--- config.mk ---
export PLATFORM = ihp-sg13g2
export DESIGN_NAME = ram_arbiter
export DESIGN_NICKNAME = d
export VERILOG_FILES = /design/src/rtl/ram_arbiter.sv
export SDC_FILE = /design/constraint.sdc
export NUM_CORES = 1
export LEC_CHECK = 0
export BUFFER_PORTS_ARGS = -buffer_cell sg13g2_buf_2
export CELL_PAD_IN_SITES_DETAIL_PLACEMENT = 1
export CELL_PAD_IN_SITES_GLOBAL_PLACEMENT = 2
export CORE_MARGIN = 20
export CORE_UTILIZATION = 29
export CTS_BUF_LIST = sg13g2_buf_4 sg13g2_buf_8
export CTS_CLUSTER_SIZE = 7
export DETAILED_ROUTE_END_ITERATION = 8
export GPL_TIMING_DRIVEN = 0
export PLACE_DENSITY = 0.82
export SLEW_MARGIN = 10
export SYNTH_ARGS = -nofsm -noshare
export SYNTH_HDL_FRONTEND = slang
export SYNTH_SLANG_ARGS = --single-unit
--- constraint.sdc ---
create_clock -name phi -period 0.85 [get_ports phi]
set_input_delay 0.0425 -clock phi [delete_from_list [all_inputs] [get_ports phi]]
set_output_delay 0.0425 -clock phi [all_outputs]
set_load 0.005 [all_outputs]
--- src/rtl/ram_arbiter.sv ---
// Two-port arbiter sharing one synchronous RAM between a CPU and a video fetcher.
// Optional contention counter enabled by defining ARB_CONTENTION_CNT_EN.
module ram_arbiter #(
  parameter logic [15:0] RAM_TOP = 16'hB000
) (
  input  logic        phi,
  input  logic        rst,
  input  logic        cpu_req,
  input  logic        cpu_we,
  input  logic [15:0] cpu_adr,
  input  logic [7:0]  cpu_dbo,
  output logic [7:0]  cpu_dbi,
  output logic        cpu_ack,
  input  logic        vid_req,
  input  logic [15:0] vid_adr,
  output logic [7:0]  vid_dbi,
  output logic        vid_ack,
  output logic [15:0] ram_adr,
  output logic        ram_we,
  output logic [7:0]  ram_dbi,
  input  logic [7:0]  ram_dbo
`ifdef ARB_CONTENTION_CNT_EN
  ,
  output logic [15:0] contention_cnt
`endif
);

  localparam logic [1:0] StIdle = 2'd0;
  localparam logic [1:0] StAcc  = 2'd1;
  localparam logic [1:0] StCap  = 2'd2;
  localparam logic [1:0] StDone = 2'd3;

  logic [1:0]  state_q;
  logic        gnt_vid_q;
  logic        last_vid_q;  // set when video won the last grant
  logic        cpu_oor_q;   // granted CPU access lies outside RAM
  logic [7:0]  cpu_dbi_q, vid_dbi_q, ram_dbi_q;
  logic        cpu_ack_q, vid_ack_q, ram_we_q;
  logic [15:0] ram_adr_q;
  logic        pick_vid;
  logic        cpu_in_range;

  always_comb begin
    cpu_in_range = cpu_adr < RAM_TOP;
    // Video wins when alone, or on contention when the CPU won last time.
    pick_vid     = vid_req & (~cpu_req | ~last_vid_q);
  end

  always_ff @(posedge phi) begin
    if (rst) begin
      state_q    <= StIdle;
      gnt_vid_q  <= 1'b0;
      last_vid_q <= 1'b1;
      cpu_oor_q  <= 1'b0;
      cpu_dbi_q  <= 8'h00;
      vid_dbi_q  <= 8'h00;
      ram_dbi_q  <= 8'h00;
      cpu_ack_q  <= 1'b0;
      vid_ack_q  <= 1'b0;
      ram_we_q   <= 1'b0;
      ram_adr_q  <= 16'h0000;
    end else begin
      cpu_ack_q <= 1'b0;
      vid_ack_q <= 1'b0;
      ram_we_q  <= 1'b0;
      case (state_q)
        StIdle: begin
          if (cpu_req || vid_req) begin
            gnt_vid_q  <= pick_vid;
            last_vid_q <= pick_vid;
            state_q    <= StAcc;
            if (pick_vid) begin
              ram_adr_q <= vid_adr;
            end else begin
              ram_adr_q <= cpu_adr;
              ram_dbi_q <= cpu_dbo;
              ram_we_q  <= cpu_we & cpu_in_range;
              cpu_oor_q <= ~cpu_in_range;
            end
          end
        end
        StAcc: state_q <= StCap;
        StCap: begin
          if (gnt_vid_q) begin
            vid_dbi_q <= ram_dbo;
            vid_ack_q <= 1'b1;
          end else begin
            cpu_dbi_q <= cpu_oor_q ? 8'h00 : ram_dbo;
            cpu_ack_q <= 1'b1;
          end
          state_q <= StDone;
        end
        default: state_q <= StIdle;
      endcase
    end
  end

`ifdef ARB_CONTENTION_CNT_EN
  logic [15:0] cnt_q;

  always_ff @(posedge phi) begin
    if (rst) begin
      cnt_q <= 16'h0000;
    end else if (state_q == StIdle && cpu_req && vid_req && cnt_q != 16'hFFFF) begin
      cnt_q <= cnt_q + 16'h0001;
    end
  end

  assign contention_cnt = cnt_q;
`endif

  assign cpu_dbi = cpu_dbi_q;
  assign vid_dbi = vid_dbi_q;
  assign cpu_ack = cpu_ack_q;
  assign vid_ack = vid_ack_q;
  assign ram_adr = ram_adr_q;
  assign ram_we  = ram_we_q;
  assign ram_dbi = ram_dbi_q;

endmodule
==> summary.md, run 1 <==
| Metric | Value |
|---|---|
| Die Span X | `155 um` |
| Via density | `4.89` |
| DP HPWL | `7840 um` |
| Slowest stage delay, CP | `0.21 ns` |
| Internal power | `4.11 mW` |
| Area growth, synth to finish | `67.8%` |
| FMAX | `1030 MHz` |
| Clock-pin slew on the worst setup and hold paths | `0.05 ns` |
| Status | `complete, but fails checks` |
| Via count | `2078` |
| CTS H-tree lvls | `3` |
| Yosys warning total | `1` |
| Number of distinct library cells after synthesis | `22` |
| CTS Root Cell | `buf_4` |
| WP data arrival | `1.08 ns` |
| Most frequent cells in the layout | `98 x buf_2, 48 x tiehi, 45 x dfrbpq_1, 33 x dlygate4sd3_1, 29 x nand2_2` |
| GRT overflow | `0` |
| Cells after Synth | `207` |
| Pin count of the biggest net entering global routing | `9` |
| WL final | `10900 um` |
| Nature of the critical path endpoint | `flop` |
| Seq pwr share | `64.5%` |
| CP bufs+invs | `3` |
| Die Y | `155 um` |
| CP cell instances | `nor2_2 -> and3_1 -> buf_8 -> buf_16 -> buf_16 -> a22oi_1 -> a21oi_1` |
| CP Class | `reg2reg` |
| Starting DRT DRC Count | `55` |
| Switching share of power | `18.8%` |
| Die area | `24000 um^2` |
| PwrDens | `786 nW/um^2` |
| CP most frequent cell | `buf_16` |
| Final core utilization | `51.2%` |
| CTS sink count | `48` |
| Final Hold Vio Count | `0` |
| Clock Latency Late Sink | `0.24 ns` |
| Violated checks | `setup timing` |
| Initial Utilization | `30.5%` |
| Normalized max-slew margin | `89.6%` |
| Worst Path Required | `0.96 ns` |
| Wire per inst | `25.7 um` |
| Most common cell after layout, fill and taps aside | `buf_2` |
| Drt first pass iters | `4` |
| Clk buf depth | `2` |
| Vias in the first global route | `2277` |
| DRC errors left | `0` |
| # nets final | `474` |
| First-pass GRT wire length | `16000 um` |
| Ant. Diodes | `0` |
| Startpoint Class | `flop` |
| FF+latch count, synth | `48` |
| # setup viols final | `35` |
| Final Critical Period | `0.969 ns` |
| Rows | `29` |
| Comb pwr share | `16.5%` |
| # IOs | `96` |
| CTS Buf Count | `9` |
| Worst VDD drop | `0.00893 V` |
| RD Place Congestion | `0.536` |
| Syn Area/Cell | `18.5 um^2` |
| Initial antenna violation count | `0` |
| Worst-Margin Slew | `0.260 ns` |
| Final worst setup slack | `-0.119 ns` |
| Critical path fanouts, max | `8` |
| Family with the most delay on the worst path | `simple AND/OR/NAND/NOR gates` |
| Slew Limit Fails | `0` |
| Hold Crit Class | `in2reg` |
| Slowest CP cell | `dfrbpq_2` |
| Gr usage total | `6.14%` |
| Number of max-cap violations | `0` |
| Core area | `12600 um^2` |
| IO buf count | `94` |
| Total negative setup slack | `-2.63 ns` |
| Part of the power in the clock network | `19.0%` |
| Final ANT Viol Nets | `0` |
| Pins over their fanout limit | `0` |
| Sequential share of the synthesized area | `61.3%` |
| Mapped Area | `3840 um^2` |
| Well Taps | `0` |
| Fin crit share | `114%` |
| CTS tree | `built` |
| Ratio of cells with drive above 1 in the final layout | `43.1%` |
| Static leakage | `401 nW` |
| Setup Skew | `0.00590 ns` |
| RSZ-0062 raised after global routing | `yes` |
| Switch Pwr | `950 uW` |
[power by group through the flow]
stage / combinational [mW] / clock, mW / sequential (mW)
floorplan: 0.276 / 0 / 3.30
global placement: 0.525 / 0 / 3.30
detailed placement: 0.549 / 0 / 3.30
CTS: 0.787 / 0.996 / 3.26
global route: 0.911 / 1.07 / 3.27
finish: 0.837 / 0.959 / 3.26
[sequential cells by signal, indices dropped and copies added, names as in the netlist]
register	count
ram_we	1
vid_dbi	8
cpu_ack	1
cpu_oor_q	1
state_q	2
last_vid_q	1
ram_adr	16
gnt_vid_q	1
ram_dbi	8
cpu_dbi	8
vid_ack	1
[layout make-up]
class / instances / area, um^2
inverters: 10 / 54.4
repair buffers: 156 / 1830
plain buffers: 13 / 245
fillers: 833 / 6140
flip-flops and latches: 48 / 2360
tie cells: 48 / 348
multi-input cells: 135 / 1440
clock buffers: 9 / 131
clock inverters: 6 / 32.7
[path summary, 6_finish.rpt]
path / startpoint / to / slack [ns] / cells past startpoint
worst min register to register: state_q[0] / state_q[0] / 0.28 / 1
worst min-delay path: vid_adr[15] / ram_adr[15] / 0.04 / 3
worst max register to register: state_q[1] / ram_adr[4] / -0.12 / 7
worst max-delay path: state_q[1] / ram_adr[4] / -0.12 / 7
[cells by family (layout without fill, tap and decap cells)]
| logic type | Yosys count | after routing | synth area share [%] |
|---|---|---|---|
| compound gates | 64 | 64 | 16.4 |
| buf+inv | 23 | 194 | 7.05 |
| flops | 48 | 48 | 61.3 |
| other cells | 1 | 48 | 0.189 |
| simple gates | 71 | 71 | 15.0 |
[through the flow]
step                      hold slack [ns]  area (um^2)  std cells  power (mW)  worst slack, ns
after detailed placement            0.203         5110        358        3.85           -0.345
after global placement              0.203         5030        348        3.83           -0.176
after global routing               0.0121         6440        425        5.25           -0.175
after floorplan                     0.133         4180        254        3.58        0.0000671
after CTS                          0.0204         6220        423        5.04          -0.0954
final                              0.0362         6440        425        5.06           -0.119
[synthesized netlist by cell type]
master	number	area (um^2)
nor4_1	1	10.9
and3_1	2	25.4
o21ai_1	1	9.07
nor4_2	1	21.8
buf_8	5	118
nor3_1	3	27.2
buf_16	1	45.4
a22oi_1	24	260
a21oi_1	37	336
nand2b_1	2	18.1
tiehi	1	7.26
nand2b_2	1	14.5
nand2_1	52	377
inv_1	10	54.4
nor2_1	3	21.8
nor2_2	2	21.8
a21o_1	2	25.4
buf_1	6	43.5
nor2b_1	2	18.1
nand3_1	2	18.1
buf_2	1	9.07
dfrbpq_1	48	2350
[timing repair]
action / 4_1_cts / 5_1_grt
setup buffers: 17 / 2
gates resized for setup: 40 / 43
hold endpoints to repair: 41 / 0
pin swaps: 35 / 30
hold buffers: 33 / 0
endpoints found under the setup margin: 43 / 44
[layer usage]
metal | part of all wire [%] | GRT usage, % | wire length (um)
Metal4 | 1.1 | 0 | 115
Metal2 | 54 | 15.9 | 5950
Metal5 | 0 | 0 | 0
Metal3 | 44 | 9.46 | 4860
[worst min-delay path, delay by kind of cell]
kind	cells	cell delay, ns
AOI/OAI and AO/OA	2	0.14
buffers and inverters	1	0.06
(Power assumes the default switching activity.)
==> inputs of run 2 (changes only) <==
--- a/config.mk
+++ b/config.mk
@@ -11,11 +11,13 @@
 export CORE_MARGIN = 20
 export CORE_UTILIZATION = 29
 export CTS_BUF_LIST = sg13g2_buf_4 sg13g2_buf_8
+export CTS_CLUSTER_DIAMETER = 30
 export CTS_CLUSTER_SIZE = 7
 export DETAILED_ROUTE_END_ITERATION = 8
 export GPL_TIMING_DRIVEN = 0
 export PLACE_DENSITY = 0.82
-export SLEW_MARGIN = 10
+export SKIP_CTS_REPAIR_TIMING = 1
+export SLEW_MARGIN = 5
 export SYNTH_ARGS = -nofsm -noshare
 export SYNTH_HDL_FRONTEND = slang
 export SYNTH_SLANG_ARGS = --single-unit
==> summary.md, run 2 (synthesis gave the netlist of run 1 again) <==
| Metric | Value |
|---|---|
| Setup Skew | `0.00454 ns` |
| Hold Slack | `0.0350 ns` |
| Initial Utilization | `30.5%` |
| Status | `complete, but fails checks` |
| Power Total | `5.04 mW` |
| DRC errors left | `0` |
| Critical path fanouts, max | `8` |
| Sequential cell area | `2360 um^2` |
| Final core utilization | `50.6%` |
| Final worst setup slack | `-0.140 ns` |
| Finished Cell Area | `6360 um^2` |
| CTS Buf Count | `9` |
| Worst-Margin Slew | `0.252 ns` |
| FMAX | `1010 MHz` |
| PwrDens | `793 nW/um^2` |
| Reg2Reg Setup Slack | `-0.14 ns` |
| Hold Crit Class | `in2reg` |
| Die Y | `155 um` |
| Max layer used | `Metal4` |
| Drt first pass iters | `4` |
| Hold Crit Depth | `3` |
| Clock-pin slew on the worst setup and hold paths | `0.05 ns` |
| RD Place Congestion | `0.536` |
| CTS Root Cell | `buf_4` |
| Ratio of cells with drive above 1 in the final layout | `39.2%` |
| Wire per inst | `25.5 um` |
| Clock Latency Late Sink | `0.24 ns` |
| # nets final | `472` |
| Nature of the critical path endpoint | `flop` |
| GRT overflow | `0` |
| Startpoint Class | `flop` |
| CTS tree | `built` |
| CTS sink count | `48` |
| Fin crit share | `117%` |
| CP cell instances | `nor2_2 -> and3_1 -> buf_8 -> buf_16 -> buf_16 -> a22oi_1 -> a21oi_1` |
| Number of max-cap violations | `0` |
| Normalized max-slew margin | `90.0%` |
| RSZ-0062 raised after global routing | `yes` |
| Slowest stage delay, CP | `0.21 ns` |
| Die Span X | `155 um` |
| Die area | `24000 um^2` |
| Most common cell after layout, fill and taps aside | `buf_2` |
| IO buf count | `94` |
| Violated checks | `setup timing` |
| Ant. Diodes | `0` |
| Via density | `4.89` |
| Worst Path Required | `0.96 ns` |
| Core area | `12600 um^2` |
| Area growth, synth to finish | `65.8%` |
| CTS H-tree lvls | `3` |
| Via count | `2067` |
| Reg2Reg Depth | `7` |
| First-pass GRT wire length | `14500 um` |
| Post-DP Area | `5110 um^2` |
| Dpl ws | `-0.345 ns` |
| Pins over their fanout limit | `0` |
| # IOs | `96` |
| Area of the multi-input gates | `1380 um^2` |
| Starting DRT DRC Count | `44` |
| CP Class | `reg2reg` |
| Clk buf depth | `2` |
| Pin count of the biggest net entering global routing | `9` |
| Total negative setup slack | `-3.43 ns` |
| Metal2 wire length | `5880 um` |
| Final Hold Vio Count | `0` |
| Worst r2r src | `state_q[0]` |
| Final ANT Viol Nets | `0` |
| Hold Startpoint | `vid_adr[5]` |
| Vias in the first global route | `2077` |
| Slew Limit Fails | `0` |
| Slowest CP cell | `dfrbpq_2` |
| Final Critical Period | `0.990 ns` |
| WL Metal3 | `4870 um` |
| Initial antenna violation count | `0` |
| WL final | `10800 um` |
| # setup viols final | `35` |
| DP HPWL | `7840 um` |
| Most frequent cells in the layout | `95 x buf_2, 48 x tiehi, 46 x dfrbpq_1, 33 x dlygate4sd3_1, 31 x nand2_1` |
| Final cell count without fillers | `423` |
| Metal4 routed WL | `14 um` |
| Hold endpoint | `ram_adr[5]` |
| Rows | `29` |
| Well Taps | `0` |
| CP most frequent cell | `buf_16` |
| Worst VDD drop | `0.0110 V` |
| Placed cell count | `358` |
| Gr usage total | `5.61%` |
| WP data arrival | `1.10 ns` |
| Static leakage | `404 nW` |
| Filler Cell Count | `837` |
| Worst r2r dst | `ram_adr[4]` |
| Max reg flops | `16` |
==> run 2: worst max path at each step <==
stage,from,to,slack [ns],cells after the start
2_1_floorplan,state_q[1],ram_adr[0],0.00007,6
5_1_grt,state_q[0],ram_we,-0.19,6
3_3_place_gp,state_q[0],cpu_dbi[0],-0.18,4
6_report,state_q[0],ram_adr[4],-0.14,7
3_5_place_dp,state_q[1],ram_adr[14],-0.35,7
4_1_cts,state_q[1],ram_adr[4],-0.36,7
==> run 2: where the power goes <==
part / internal (mW) / switching (mW) / total, mW
logic: 0.482 / 0.348 / 0.829
clock network: 0.412 / 0.540 / 0.953
registers: 3.21 / 0.0478 / 3.26
total: 4.11 / 0.936 / 5.04
==> run 2: metal layers <==
layer	global-route usage, %	vias to the layer above
Metal2	13.5	931
Metal4	0	0
Metal3	9.44	6
Metal5	0	-
Metal1	-	1130
==> run 2: layout make-up <==
class / instances / area share (%)
Buffer: 13 / 4.19
Clock inverter: 6 / 0.513
Inverter: 10 / 0.856
Timing Repair Buffer: 154 / 28.1
Sequential cell: 48 / 37.0
Tie cell: 48 / 5.48
Multi-Input combinational cell: 135 / 21.8
Clock buffer: 9 / 2.05
==> run 2: worst max-delay path, delay by kind of cell, from the launching register on <==
family          cells  cell delay (ns)
compound gates      2             0.15
buf+inv             3             0.22
flops               1             0.21
simple gates        2             0.29
==> inputs of run 3 (changes only) <==
--- a/config.mk
+++ b/config.mk
@@ -6,16 +6,15 @@
 export NUM_CORES = 1
 export LEC_CHECK = 0
 export BUFFER_PORTS_ARGS = -buffer_cell sg13g2_buf_2
-export CELL_PAD_IN_SITES_DETAIL_PLACEMENT = 1
-export CELL_PAD_IN_SITES_GLOBAL_PLACEMENT = 2
+export CAP_MARGIN = 20
 export CORE_MARGIN = 20
-export CORE_UTILIZATION = 29
+export CORE_UTILIZATION = 40
 export CTS_BUF_LIST = sg13g2_buf_4 sg13g2_buf_8
 export CTS_CLUSTER_DIAMETER = 30
 export CTS_CLUSTER_SIZE = 7
 export DETAILED_ROUTE_END_ITERATION = 8
 export GPL_TIMING_DRIVEN = 0
-export PLACE_DENSITY = 0.82
+export PLACE_DENSITY = 0.71
 export SKIP_CTS_REPAIR_TIMING = 1
 export SLEW_MARGIN = 5
 export SYNTH_ARGS = -nofsm -noshare
==> summary.md, run 3 (synthesis gave the netlist of run 1 again) <==
| Metric | Value |
|---|---|
| Slowest stage delay, CP | `0.20 ns` |
| Most frequent cells in the layout | `97 x buf_2, 48 x tiehi, 46 x dfrbpq_1, 37 x nand2_1, 33 x dlygate4sd3_1` |
| # setup viols final | `43` |
| Core area | `9210 um^2` |
| Worst-Margin Slew | `0.248 ns` |
| Nature of the critical path endpoint | `flop` |
| Number of max-cap violations | `0` |
| Starting DRT DRC Count | `79` |
| Final core utilization | `67.9%` |
| Final Critical Period | `0.974 ns` |
| Part of the power in the clock network | `18.8%` |
| Critical path fanouts, max | `8` |
| Violated checks | `setup timing` |
| Rows | `25` |
| Area growth, synth to finish | `63.1%` |
| Clock Latency Late Sink | `0.24 ns` |
| Worst Path Required | `0.97 ns` |
| Vias in the first global route | `1973` |
| Seq pwr share | `65.3%` |
| Comb pwr share | `15.9%` |
| Well Taps | `0` |
| Static leakage | `242 nW` |
| Initial Utilization | `41.7%` |
| RD Place Congestion | `0.595` |
| Final ANT Viol Nets | `0` |
| IO buf count | `94` |
| Setup Skew | `0.00817 ns` |
| WL final | `10600 um` |
| Normalized max-slew margin | `90.1%` |
| CTS sink count | `48` |
| Area of the multi-input gates | `1340 um^2` |
| Sequential cell area | `2360 um^2` |
| DRC errors left | `0` |
| # nets final | `469` |
| Wire per inst | `25.2 um` |
| Max reg flops | `16` |
| Ant. Diodes | `0` |
| Fin crit share | `115%` |
| Total negative setup slack | `-3.06 ns` |
| CTS tree | `built` |
| Internal power | `4.09 mW` |
| Pin count of the biggest net entering global routing | `9` |
| Post-DP Area | `5110 um^2` |
| Hold Slack | `0.0350 ns` |
| Clock-pin slew on the worst setup and hold paths | `0.05 ns` |
| Clk buf depth | `2` |
| Finished Cell Area | `6250 um^2` |
| Startpoint Class | `flop` |
| Switch Pwr | `916 uW` |
| Dpl ws | `-0.324 ns` |
| Slew Limit Fails | `0` |
| Slowest CP cell | `dfrbpq_2` |
| Die Span X | `138 um` |
| Gr usage total | `6.26%` |
| Switching share of power | `18.3%` |
| Filler Cell Count | `403` |
| Final worst setup slack | `-0.124 ns` |
| Die area | `19000 um^2` |
| Status | `complete, but fails checks` |
| RSZ-0062 raised after global routing | `yes` |
| DP HPWL | `7130 um` |
| Pins over their fanout limit | `0` |
| Hold Crit Class | `in2reg` |
| CTS H-tree lvls | `3` |
| CTS Buf Count | `9` |
| Die Y | `138 um` |
| CP cell instances | `buf_1 -> nand2b_2 -> nor4_2 -> buf_8 -> a22oi_1 -> inv_1` |
| Initial antenna violation count | `0` |
| Worst VDD drop | `0.00706 V` |
| Ratio of cells with drive above 1 in the final layout | `37.3%` |
| Metal2 wire length | `6300 um` |
| First-pass GRT wire length | `13000 um` |
| WL Metal3 | `4060 um` |
| WP data arrival | `1.09 ns` |
| Via count | `2159` |
| Metal4 routed WL | `232 um` |
| FMAX | `1030 MHz` |
| Drt first pass iters | `4` |
| Via density | `5.13` |
| # IOs | `96` |
| GRT overflow | `0` |
| Most common cell after layout, fill and taps aside | `buf_2` |
| CTS Root Cell | `buf_4` |
| Final Hold Vio Count | `0` |
| PwrDens | `800 nW/um^2` |
| CP Class | `reg2reg` |
## run 3: cell count changes in the layout (fill, tap and decap cells not counted), sizes merged
cell,previous run,this run
inv,16,17
buf,143,140
## run 3: worst max-delay path, delay by kind of cell (launching register included)
| kind | cells | cell delay (ns) |
|---|---|---|
| AOI/OAI and AO/OA | 1 | 0.06 |
| and+or+nand+nor | 2 | 0.33 |
| buffers and inverters | 3 | 0.28 |
| DFF | 1 | 0.20 |
## run 3: area by class of cell
class	instances	share of cell area (%)
repair buffers	151	28.2
clock buffers	9	2.09
tie cells	48	5.57
clock inverters	7	0.609
multi-input cells	135	21.4
plain buffers	13	3.57
flip-flops and latches	48	37.7
inverters	10	0.870
## run 3: routing by layer
layer	share of wire (%)	global-route usage (%)
Metal2	59	16.1
Metal3	38	9.74
Metal4	2.2	0
Metal5	0	0
## run 3: worst paths after layout
kind,start,slack [ns],to,cells past startpoint
worst max-delay path,state_q[0],-0.12,cpu_dbi[1],6
worst min-delay path,vid_adr[6],0.03,ram_adr[6],3
worst max register to register,state_q[0],-0.12,cpu_dbi[1],6
worst min register to register,state_q[0],0.28,state_q[0],1
## run 3: through the flow
step / power, mW / std cells
floorplan: 3.58 / 254
global placement: 3.81 / 348
detailed placement: 3.84 / 358
CTS: 4.76 / 374
global route: 5.17 / 421
finish: 5.00 / 421
## run 3: power by group through the flow
stage          clock network [mW]  logic, mW  registers [mW]
6_report                    0.940      0.797            3.27
4_1_cts                     0.959      0.537            3.26
2_1_floorplan                   0      0.276            3.30
5_1_grt                      1.05      0.855            3.27
3_3_place_gp                    0      0.512            3.30
3_5_place_dp                    0      0.535            3.30
